File: src/rtl/filter_ctl_pkg.sv
// Shared types for the filter control table loader and its consumers.
package filter_ctl_pkg;

  localparam int FILTER_CTL_W = 10;

  typedef struct packed {
    logic       en;
    logic [2:0] mode;
    logic [5:0] coeff;
  } filter_ctl_t;

  typedef enum logic {FILL, HOLD} ldr_state_e;

endpackage

File: src/rtl/filter_ctl_sel.sv
// Combinational 2D entry select with zero-extended coeff; out-of-range selects give 0.
module filter_ctl_sel
  import filter_ctl_pkg::*;
#(
  parameter int ROWS = 2,
  parameter int COLS = 3,
  parameter int RW   = 1,
  parameter int CW   = 2
) (
  input  logic [ROWS*COLS*FILTER_CTL_W-1:0] tbl_i,
  input  logic [RW-1:0]                     row_i,
  input  logic [CW-1:0]                     col_i,
  output logic [31:0]                       coeff_o
);

  filter_ctl_t [ROWS-1:0][COLS-1:0] tbl;
  assign tbl = tbl_i;

  // en/mode fields are not observed on this path
  logic unused_tbl;
  assign unused_tbl = ^tbl_i;

  // decode every legal (row,col); anything else falls through to zero
  always_comb begin
    coeff_o = '0;
    for (int r = 0; r < ROWS; r++) begin
      for (int c = 0; c < COLS; c++) begin
        if (row_i == RW'(r) && col_i == CW'(c)) coeff_o = {26'b0, tbl[r][c].coeff};
      end
    end
  end

endmodule

File: src/rtl/filter_ctl_table_loader.sv
// Collects filter_ctl_t entries one per beat into a ROWS x COLS table and holds it
// until downstream takes it. Optional FILTER_CTL_PARITY_EN drops bad-parity beats
// and counts them in err_cnt.
module filter_ctl_table_loader
  import filter_ctl_pkg::*;
#(
  parameter int ROWS = 2,
  parameter int COLS = 3
) (
  input  logic                              clk,
  input  logic                              rst,
  input  logic                              wr_valid,
  output logic                              wr_ready,
  input  logic [FILTER_CTL_W-1:0]           wr_data,
  output logic                              tbl_valid,
  input  logic                              tbl_ready,
  output logic [ROWS*COLS*FILTER_CTL_W-1:0] tbl_data,
  input  logic [(ROWS>1?$clog2(ROWS):1)-1:0] sel_row,
  input  logic [(COLS>1?$clog2(COLS):1)-1:0] sel_col,
  output logic [31:0]                       o
`ifdef FILTER_CTL_PARITY_EN
  ,
  input  logic                              wr_par,
  output logic [7:0]                        err_cnt
`endif
);

  localparam int N  = ROWS * COLS;
  localparam int IW = (N > 1) ? $clog2(N) : 1;
  localparam int RW = (ROWS > 1) ? $clog2(ROWS) : 1;
  localparam int CW = (COLS > 1) ? $clog2(COLS) : 1;

  ldr_state_e              state_q, state_d;
  logic [IW-1:0]           idx_q, idx_d;
  filter_ctl_t [N-1:0]     tbl_q, tbl_d;
  logic [31:0]             o_q, sel_val;
  logic                    acc, good;

  // flat entry idx is the same storage as tbl[idx/COLS][idx%COLS]
  assign tbl_data  = tbl_q;
  assign wr_ready  = (state_q == FILL);
  assign tbl_valid = (state_q == HOLD);
  assign acc       = wr_valid && wr_ready;
  assign o         = o_q;

`ifdef FILTER_CTL_PARITY_EN
  logic [7:0] err_q;
  assign good    = ~^{wr_data, wr_par};
  assign err_cnt = err_q;

  // saturating count of consumed-but-dropped beats
  always_ff @(posedge clk or posedge rst) begin
    if (rst)                                err_q <= '0;
    else if (acc && !good && err_q != 8'hFF) err_q <= err_q + 8'd1;
  end
`else
  assign good = 1'b1;
`endif

  // fill/hold sequencing; a dropped beat neither writes nor advances idx
  always_comb begin
    state_d = state_q;
    idx_d   = idx_q;
    tbl_d   = tbl_q;
    case (state_q)
      FILL: begin
        if (acc && good) begin
          tbl_d[idx_q] = filter_ctl_t'(wr_data);
          if (idx_q == IW'(N-1)) begin
            idx_d   = '0;
            state_d = HOLD;
          end else begin
            idx_d = idx_q + IW'(1);
          end
        end
      end
      HOLD: if (tbl_ready) state_d = FILL;
      default: state_d = FILL;
    endcase
  end

  // state, index and table storage
  always_ff @(posedge clk or posedge rst) begin
    if (rst) begin
      state_q <= FILL;
      idx_q   <= '0;
      tbl_q   <= '0;
    end else begin
      state_q <= state_d;
      idx_q   <= idx_d;
      tbl_q   <= tbl_d;
    end
  end

  filter_ctl_sel #(.ROWS(ROWS), .COLS(COLS), .RW(RW), .CW(CW)) u_sel (
    .tbl_i   (tbl_q),
    .row_i   (sel_row),
    .col_i   (sel_col),
    .coeff_o (sel_val)
  );

  // registered observation port
  always_ff @(posedge clk or posedge rst) begin
    if (rst) o_q <= '0;
    else     o_q <= sel_val;
  end

endmodule
File: config.mk
export PLATFORM = ihp-sg13g2
export DESIGN_NAME = filter_ctl_table_loader
export DESIGN_NICKNAME = d
export VERILOG_FILES = /design/src/rtl/filter_ctl_pkg.sv /design/src/rtl/filter_ctl_sel.sv /design/src/rtl/filter_ctl_table_loader.sv
export SDC_FILE = /design/constraint.sdc
export NUM_CORES = 1
export LEC_CHECK = 0
export BUFFER_PORTS_ARGS = -buffer_cell sg13g2_buf_2
export CORE_ASPECT_RATIO = 0.75
export CORE_MARGIN = 20
export CORE_UTILIZATION = 45
export CTS_CLUSTER_SIZE = 5
export DETAILED_ROUTE_END_ITERATION = 12
export GPL_TIMING_DRIVEN = 0
export HOLD_SLACK_MARGIN = 0.1
export PLACE_DENSITY_LB_ADDON = 0.05
export SYNTH_ARGS = -nofsm -noshare
export SYNTH_HDL_FRONTEND = slang
export SYNTH_SLANG_ARGS = --single-unit
File: constraint.sdc
create_clock -name clk -period 1.7 [get_ports clk]
set_input_delay 0.085 -clock clk [delete_from_list [all_inputs] [get_ports clk]]
set_output_delay 0.085 -clock clk [all_outputs]
set_load 0.005 [all_outputs]
Word level (Yosys, flattened, before mapping)

Cells that the tools add are included.

Bits in registers: 96
Output and inout bits: 94
Word-level logic and storage cells: 53

Add/sub/neg operators: 1
$lt $le $gt $ge: 2
Equal/unequal tests: 3
Mux-type cells: 14
Bitwise gates (word level): 2
Reduce and logical (&&, ||, !) cells: 10

Operator list:

| kind                | number |
|---|---|
| $mux 32             | 5 |
| $bwmux 60           | 1 |
| $demux 10 s3        | 1 |
| $mux 10             | 1 |
| $logic_and 1x1->1   | 8 |
| $mux 6              | 1 |
| $lt 3x4->1 const B  | 1 |
| $add 3x1->3 const B | 1 |
| $eq 3x3->1 const B  | 1 |
| $ge 3x1->1 const B  | 1 |
| $mux 1              | 3 |
| $mux 3              | 1 |
| $eq 2x1->1 const B  | 1 |
| $eq 2x2->1 const B  | 1 |
| $logic_not 2->1     | 1 |
| $not 1->1           | 2 |
| $pmux 1 s2          | 1 |
| $reduce_and 2->1    | 1 |

Depth between registers and ports, before layout

Gate-level depths: netlist of run 1.

Depth in word-level cells: 8
Gate-level depth with buffers: 6
Mapped depth without buffers: 4

Hierarchy

From an unflattened synthesis of run 1, not the netlist that was laid out.

Cells, all modules: 252
Area, all modules: 6880.0 sq um

By module, submodules not included:

| module                  | instances | cells each | area each (sq um) | seq. area each (sq um) |
|---|---|---|---|---|
| filter_ctl_table_loader | 1         | 181        | 6052.8            | 4702.9 |
| filter_ctl_sel          | 1         | 71         | 827.1             | 0.0 |

Least setup slack after synthesis of run 1

Ideal clock, no wire load.

Path type: reg2reg
Start: register idx_q[0]
End: register tbl_q, in the netlist tbl_data[10]
Library setup time: 122 ps
Arrival time: 843 ps
Data required time: 1578 ps
Setup slack: 736 ps
Cell stages (with the launch flop): 5
Cells stage by stage: dfrbpq_1 nand3_1 nor3_2 buf_8 mux2_1

Longest elaborated chain between the ends: 5

Ends and longest elaborated chain:

| item                                                           | RTL line                      | source |
|---|---|---|
| start: declaration                                             | filter_ctl_table_loader.sv:34 | `logic [IW-1:0] idx_q, idx_d;` |
| start signal: assignment                                       | filter_ctl_table_loader.sv:90 | `idx_q <= idx_d;` |
| $lt 3x4->1 (implied by the code) or $ge 3x1->1 (tied branches) | filter_ctl_table_loader.sv:68 | `tbl_d[idx_q] = filter_ctl_t'(wr_data);` |
| $logic_and 1x1->1 (implied by the code)                        | filter_ctl_table_loader.sv:68 |  |
| $mux 10 (implied by the code)                                  | filter_ctl_table_loader.sv:68 |  |
| $demux 10 s3 (*)                                               | filter_ctl_table_loader.sv:68 |  |
| $bwmux 60 (*)                                                  | filter_ctl_table_loader.sv:68 |  |
| end signal: assignment                                         | filter_ctl_table_loader.sv:91 | `tbl_q <= tbl_d;` |
| end: declaration                                               | filter_ctl_table_loader.sv:35 | `filter_ctl_t [N-1:0] tbl_q, tbl_d;` |

Every way passes the cells marked *; elsewhere a longest branch is shown, timed or not.
A chain may end at the register's enable or synchronous reset.

Worst setup path in the final report of run 1

Start: input port sel_row
End: register o_q[4] (netlist: o[4])

Longest elaborated chain between the ends: 8

Ends and longest elaborated chain:

| item                   | RTL line                       | source |
|---|---|---|
| start: declaration     | filter_ctl_table_loader.sv:18  | `input logic [(ROWS>1?$clog2(ROWS):1)-1:0] sel_row,` |
| $not 1->1              | filter_ctl_sel.sv:28           | `if (row_i == RW'(r) && col_i == CW'(c)) coeff_o = {26'b0, tbl[r][c].coeff};` |
| $logic_and 1x1->1      | filter_ctl_sel.sv:28           |  |
| $mux 6                 | filter_ctl_sel.sv:28           |  |
| $mux 32 (4 in a row)   | filter_ctl_sel.sv:28           |  |
| $mux 32 (*)            | filter_ctl_sel.sv:28           |  |
| net sel_val[4]         | filter_ctl_table_loader.sv:36  | `logic [31:0] o_q, sel_val;` |
| end signal: assignment | filter_ctl_table_loader.sv:105 | `else o_q <= sel_val;` |
| end: declaration       | filter_ctl_table_loader.sv:36  |  |

The timed path passes the listed nets; every way through them passes the cells marked *.

==> results.cfg, run 1 <==
[worst_setup_path]
startpoint_type = input port
worstRegToRegCells = 5
arrival_ns = 1.85
rr_endpoint = tbl_data[11]
reg2reg_slack_ns = 0.20
worstSetupPathType = in2reg
crit_fanout = 8
endpoint_kind = flip-flop
r2r_start = idx_q[0]
required_ns = 1.92

[route]
vias = 2119
drt-initial-drc-count = 89
wl_per_cell_um = 31.36
avgViaCountPerCell = 5.365
dr_wl_metal4_um = 189
wl_metal3_mm = 5.694
wl_mm = 12.39
drtAntennaViolNets = 0
drt-metal2-wl_mm = 6.491
drcViolationCount = 0
drt_pre_antenna_iters = 4

[sta]
hold_viol = 0
worstMarginPinSlew_ns = 0.3516
rsz0062_at_grt = no
fin_skew_ns = 0.003096
max_freq_mhz = 613.9
worst_slack_ns = 0.07098
max-slew-margin-rel = 0.8598
fin_crit_ns = 1.629
final_max_slew_viol_count = 0
period_share = 0.9582
drv_fanout = 1
finalSetupViolations = 0

[run_status]
status = finished with violations
violations = fanout limit

[global_routing]
antenna_found_initial = 0
grt_pass1_vias = 2280
grt_usage = 0.07371
grt_max_degree = 17
grt-ovfl-total = 0
grt_pass1_wl_mm = 17.62

[clock_network]
cts_root_buf = buf_4
cts-htree-levels = 4
cts_sinks = 70
clk_latency_ns = 0.34
cts_tree = built
post-cts-setup-buffer-count = 0
cts-buffers-inserted = 17
clockBufferDepth = 2
cts_resized = 0
path_clk_slew_ns = 0.03

[floorplan]
rows = 24
die_area_mm2 = 0.02301
dieHeight_um = 136.5
die_w_um = 168.6
start_util = 0.4803
taps = 0
coreArea_mm2 = 0.01163
ios = 111

[power_and_ir_drop]
ir_drop_mv = 8.315
powerDensity_mw_per_mm2 = 880.7
power_mw = 6.500
p_leak_nw = 326.7
combinationalPowerShare = 0.254
pwr-share-seq = 0.563
p_int_mw = 5.111
p_sw_mw = 1.389
swShare = 0.2137
clock_power_share = 0.183

[layout]
fin_nets = 404
drive_gt1_frac = 0.3013
multi_input_area_mm2 = 0.001804
utilization = 0.6348
area_growth_pct = 32.16
final-instance-count-excl-fill = 395
fill_cells = 547
antennaDiodeCount = 0
regArea_mm2 = 0.003429
stdcell_area_mm2 = 0.007381

[worst_hold_path]
hold_path.class = in2async

[flow_run]
drv_cap = 0

[synth]
synth_seq_cells = 70
synth_warnings = 1
ys_top_cells_by_area = dfrbpq_1 61%, mux2_1 24%, buf_1 3.4%, nand2_1 1.6%, buf_4 1.3%
synth_top_cell_area_share = 0.6141
synth_top_area_cell = dfrbpq_1
synth.distinct_cells = 23
netlist_area_mm2 = 0.005585
ys_seq_area_frac = 0.6141
syn_inst = 224
syn_area_per_cell_um2 = 24.93

[place]
dp.cells = 351
placed_area_mm2 = 0.006657
numPortBuffers = 83
pre_cts_slack_ns = 0.2418
dp_hpwl_mm = 9.327
finalWeightedCongestion = 0.5020
cells in the final DEF (no fill, tap or decap), types with 2 or more instances in the layout:
cell type,count
buf_2,84
mux2_1,74
dfrbpq_1,70
buf_1,45
tielo,26
buf_8,18
dlygate4sd3_1,17
inv_1,13
nand2_1,12
buf_4,6
a22oi_1,6
nor4_2,3
nor3_2,3
nor2b_1,3
o21ai_1,3
a21o_1,2
mux2_2,2
a21oi_1,2
cell usage after synthesis:
cell type  instances
nand2_1           12
nor2_1             1
a22oi_1            6
dfrbpq_1          70
nor3_2             3
mux2_1            74
buf_2              1
a21oi_1            2
inv_1              3
nor4_2             3
xnor2_1            1
mux2_2             2
buf_4              5
nand3_1            1
buf_1             26
buf_8              2
tielo              1
nand2b_2           1
a21o_1             2
nor2b_1            3
nand2_2            1
inv_4              1
o21ai_1            3
cell type report:
class | instances | area share
sequential | 70 | 0.4646
timing repair buffer | 119 | 0.1583
inverter | 4 | 0.003687
multi-input combinational | 115 | 0.2443
clock inverter | 10 | 0.007375
clock buffer | 17 | 0.05310
buffer | 34 | 0.04302
tie | 26 | 0.02557
critical path, cell delays in order:
cell and delay, ns:
buf_2 0.06, buf_1 0.22, buf_4 0.18, buf_1 0.25, nand2_1 0.10, a21oi_1 0.09
dlygate4sd3_1 0.38, o21ai_1 0.04, dlygate4sd3_1 0.38, nand2_1 0.04
routing by layer:
layer	part of all wire	track usage	vias to the layer above
Metal1	-	-	1127
Metal2	0.52	0.1785	958
Metal4	0.015	0	2
Metal5	0.00097	0	-
Metal3	0.46	0.1237	32
worst max path at each step:
stage | start | end | slack [ns] | cells after the start
floorplan | rst | idx_q[0] | 0.19 | 1
global placement | rst | tbl_data[9] | -0.34 | 2
detailed placement | idx_q[0] | tbl_data[19] | 0.24 | 5
CTS | sel_row | o[4] | 0.09 | 10
global route | sel_row | o[4] | 0.01 | 10
finish | sel_row | o[4] | 0.07 | 10
logic make-up (layout without fill, tap and decap cells):
logic type / count (synthesis) / after routing / synth area share
muxes: 76 / 76 / 0.2476
buffers and inverters: 38 / 184 / 0.06173
other: 1 / 26 / 0.001300
DFF: 70 / 70 / 0.6141
xor gates and xnor gates: 1 / 1 / 0.002599
AOI/OAI and AO/OA: 13 / 13 / 0.02433
and+or+nand+nor: 25 / 25 / 0.04841
stage by stage:
stage / hold slack (ns) / setup TNS (ns)
2_1_floorplan: 0.1588 / 0
3_3_place_gp: 0.2174 / -21.62
3_5_place_dp: 0.2219 / 0
4_1_cts: 0.1516 / 0
5_1_grt: 0.1491 / 0
6_report: 0.1264 / 0
power by group through the flow:
stage | Sequential [mW] | Clock, mW | Combinational (mW)
2_1_floorplan | 3.64 | 0 | 0.849
4_1_cts | 3.67 | 1.21 | 1.69
6_report | 3.66 | 1.19 | 1.65
5_1_grt | 3.73 | 1.28 | 1.81
3_3_place_gp | 3.68 | 0 | 1.62
3_5_place_dp | 3.69 | 0 | 1.66
sequential cells by signal, indices dropped and copies added, names as in the netlist:
name / flops
tbl_data: 60
o: 6
idx_q: 3
tbl_valid: 1
repair_timing:
item	CTS	global route
endpoints found under the hold margin	70	0
endpoints found under the setup margin	0	0
hold buffers	17	0
No activity file was read; power rests on OpenSTA's default activity.
==> inputs of run 2 (changes only) <==
--- a/config.mk
+++ b/config.mk
@@ -6,9 +6,9 @@
 export NUM_CORES = 1
 export LEC_CHECK = 0
 export BUFFER_PORTS_ARGS = -buffer_cell sg13g2_buf_2
-export CORE_ASPECT_RATIO = 0.75
+export CORE_ASPECT_RATIO = 0.8
 export CORE_MARGIN = 20
-export CORE_UTILIZATION = 45
+export CORE_UTILIZATION = 35
 export CTS_CLUSTER_SIZE = 5
 export DETAILED_ROUTE_END_ITERATION = 12
 export GPL_TIMING_DRIVEN = 0
==> run 2 against run 1 <==
Net effect: the run still ends with fanout limit unresolved; highest routed layer is now Metal4; setup slack improved by 0.058 ns; worst hold slack improved by 0.031 ns; final cell count unchanged; utilization decreased by 13 points; first-iteration DRC count decreased by 33%; non-clock buffer count unchanged; count of clock-buffer cells in the layout unchanged; clock skew about the same; power increased by 13%; register-to-register slack improved by 0.05 ns; combinational power about the same; flip-flop and latch count unchanged.
==> results.cfg, run 2 (synthesis gave the netlist of run 1 again) <==
[sta]
worst_slack_ns = 0.1294
final_max_slew_viol_count = 0
fin_crit_ns = 1.571
worstMarginPinSlew_ns = 0.3917
fin_skew_ns = 0.003558
max-slew-margin-rel = 0.8438
finalSetupViolations = 0
rsz0062_at_grt = no
max_freq_mhz = 636.7
period_share = 0.9239
hold_viol = 0
drv_fanout = 1

[clock_network]
cts_root_buf = buf_8
clockBufferDepth = 2
cts-buffers-inserted = 17
cts_sinks = 70
cts-htree-levels = 4
cts_tree = built
clk_latency_ns = 0.29
path_clk_slew_ns = 0.03

[layout]
utilization = 0.5015
final-instance-count-excl-fill = 395
drive_gt1_frac = 0.3038
antennaDiodeCount = 0
mostFrequentLayoutCell = buf_2
fin_nets = 404
largest_reg_flops = 60
final_cell_mix = 85 x buf_2, 74 x mux2_1, 70 x dfrbpq_1
area_growth_pct = 38.43
fill_cells = 865

[worst_setup_path]
required_ns = 1.87
crit_buf_inv = 6
arrival_ns = 1.74
slowest_delay_ns = 0.37
endpoint_kind = flip-flop
cp_top_family = buffers and inverters
worstSetupPathType = in2reg
reg2reg_slack_ns = 0.25
crit_path_cell_trace = buf_2 > buf_2 > buf_4 > buf_1 > nand2_1 > a21oi_1 > dlygate4sd3_1 > o21ai_1 > nand2_1 > dlygate4sd3_1
cp_slowest_cell = dlygate4sd3_1
crit_fanout = 8
startpoint_type = input port

[place]
finalWeightedCongestion = 0.5368
numPortBuffers = 83
dp.cells = 352
dp_hpwl_mm = 9.859
pre_cts_slack_ns = 0.2149

[route]
vias = 2066
drtAntennaViolNets = 0
avgViaCountPerCell = 5.230
wl_mm = 13.21
wl_per_cell_um = 33.43
drt_pre_antenna_iters = 4
drt-initial-drc-count = 60
drcViolationCount = 0

[global_routing]
grt_usage = 0.06646
grt_pass1_wl_mm = 19.30
antenna_found_initial = 0
grt-ovfl-total = 0
grt_max_degree = 17
grt_pass1_vias = 2386

[floorplan]
coreArea_mm2 = 0.01542
taps = 0
rows = 29
ios = 111
die_area_mm2 = 0.02772
start_util = 0.3622
dieHeight_um = 153.0
die_w_um = 181.2

[worst_hold_path]
hold_path.class = in2reg

[power_and_ir_drop]
p_leak_nw = 541.3
powerDensity_mw_per_mm2 = 950.9
ir_drop_mv = 7.771

[run_status]
violations = fanout limit
status = finished with violations

[flow_run]
drv_cap = 0
[run 2: cell types whose count changed in the layout (fill, tap and decap cells not counted), sizes merged]
cell,previous run,this run
dlygate4sd3,17,16
buf,153,154
[run 2: worst min-delay path: stages]
cell and delay [ns]:
buf_2 0.09, mux2_1 0.11, a22oi_1 0.07, nand2_1 0.04
[run 2: per-stage QoR]
| stage | TNS [ns] | hold WS (ns) | power [mW] | area [um2] |
|---|---|---|---|---|
| floorplan | 0 | 0.1588 | 4.486 | 5766 |
| finish | 0 | 0.1577 | 7.351 | 7731 |
| global placement | -27.39 | 0.2263 | 5.328 | 6519 |
| detailed placement | 0 | 0.2242 | 5.380 | 6664 |
| global route | 0 | 0.1608 | 7.694 | 7731 |
| CTS | 0 | 0.1318 | 7.437 | 7729 |
[run 2: timing repair]
action / 4_1_cts / 5_1_grt
endpoints found under the setup margin: 0 / 1
hold endpoints to repair: 64 / 0
hold buffers: 16 / 0
setup buffers: 0 / 0
gates resized for setup: 0 / 1
[run 2: layout make-up]
cell class / instances / area, um2 / area share
buffer: 34 / 317.5 / 0.04107
clock buffer: 17 / 749.3 / 0.09693
clock inverter: 10 / 54.43 / 0.007041
inverter: 4 / 27.22 / 0.003520
multi-input combinational: 115 / 1804 / 0.2333
sequential: 70 / 3429 / 0.4436
tie: 26 / 188.7 / 0.02441
timing repair buffer: 119 / 1161 / 0.1502
[run 2: final timing paths]
check                             start      endpoint  cells after the start
setup reg to reg               idx_q[0]  tbl_data[19]                      5
max in group asynchronous           rst  tbl_data[48]                      5
hold / removal                  sel_row          o[5]                      4
setup / recovery                sel_row          o[4]                     10
min in group asynchronous           rst  tbl_data[32]                      4
hold reg to reg            tbl_data[47]  tbl_data[47]                      1
[run 2: per-layer routing]
| metal | track usage | part of all wire | wire length (um) | vias up |
|---|---|---|---|---|
| Metal4 | 0 | 0.0035 | 46 | 0 |
| Metal5 | 0 | 0 | 0 | - |
| Metal2 | 0.1547 | 0.51 | 6747 | 935 |
| Metal3 | 0.1152 | 0.49 | 6411 | 4 |
| Metal1 | - | - | - | 1127 |
[run 2: power by group]
part | internal, mW | total (mW) | switching, mW
sequential | 3.32 | 3.67 | 0.343
combinational | 1.07 | 1.68 | 0.611
clock | 1.42 | 2.01 | 0.583
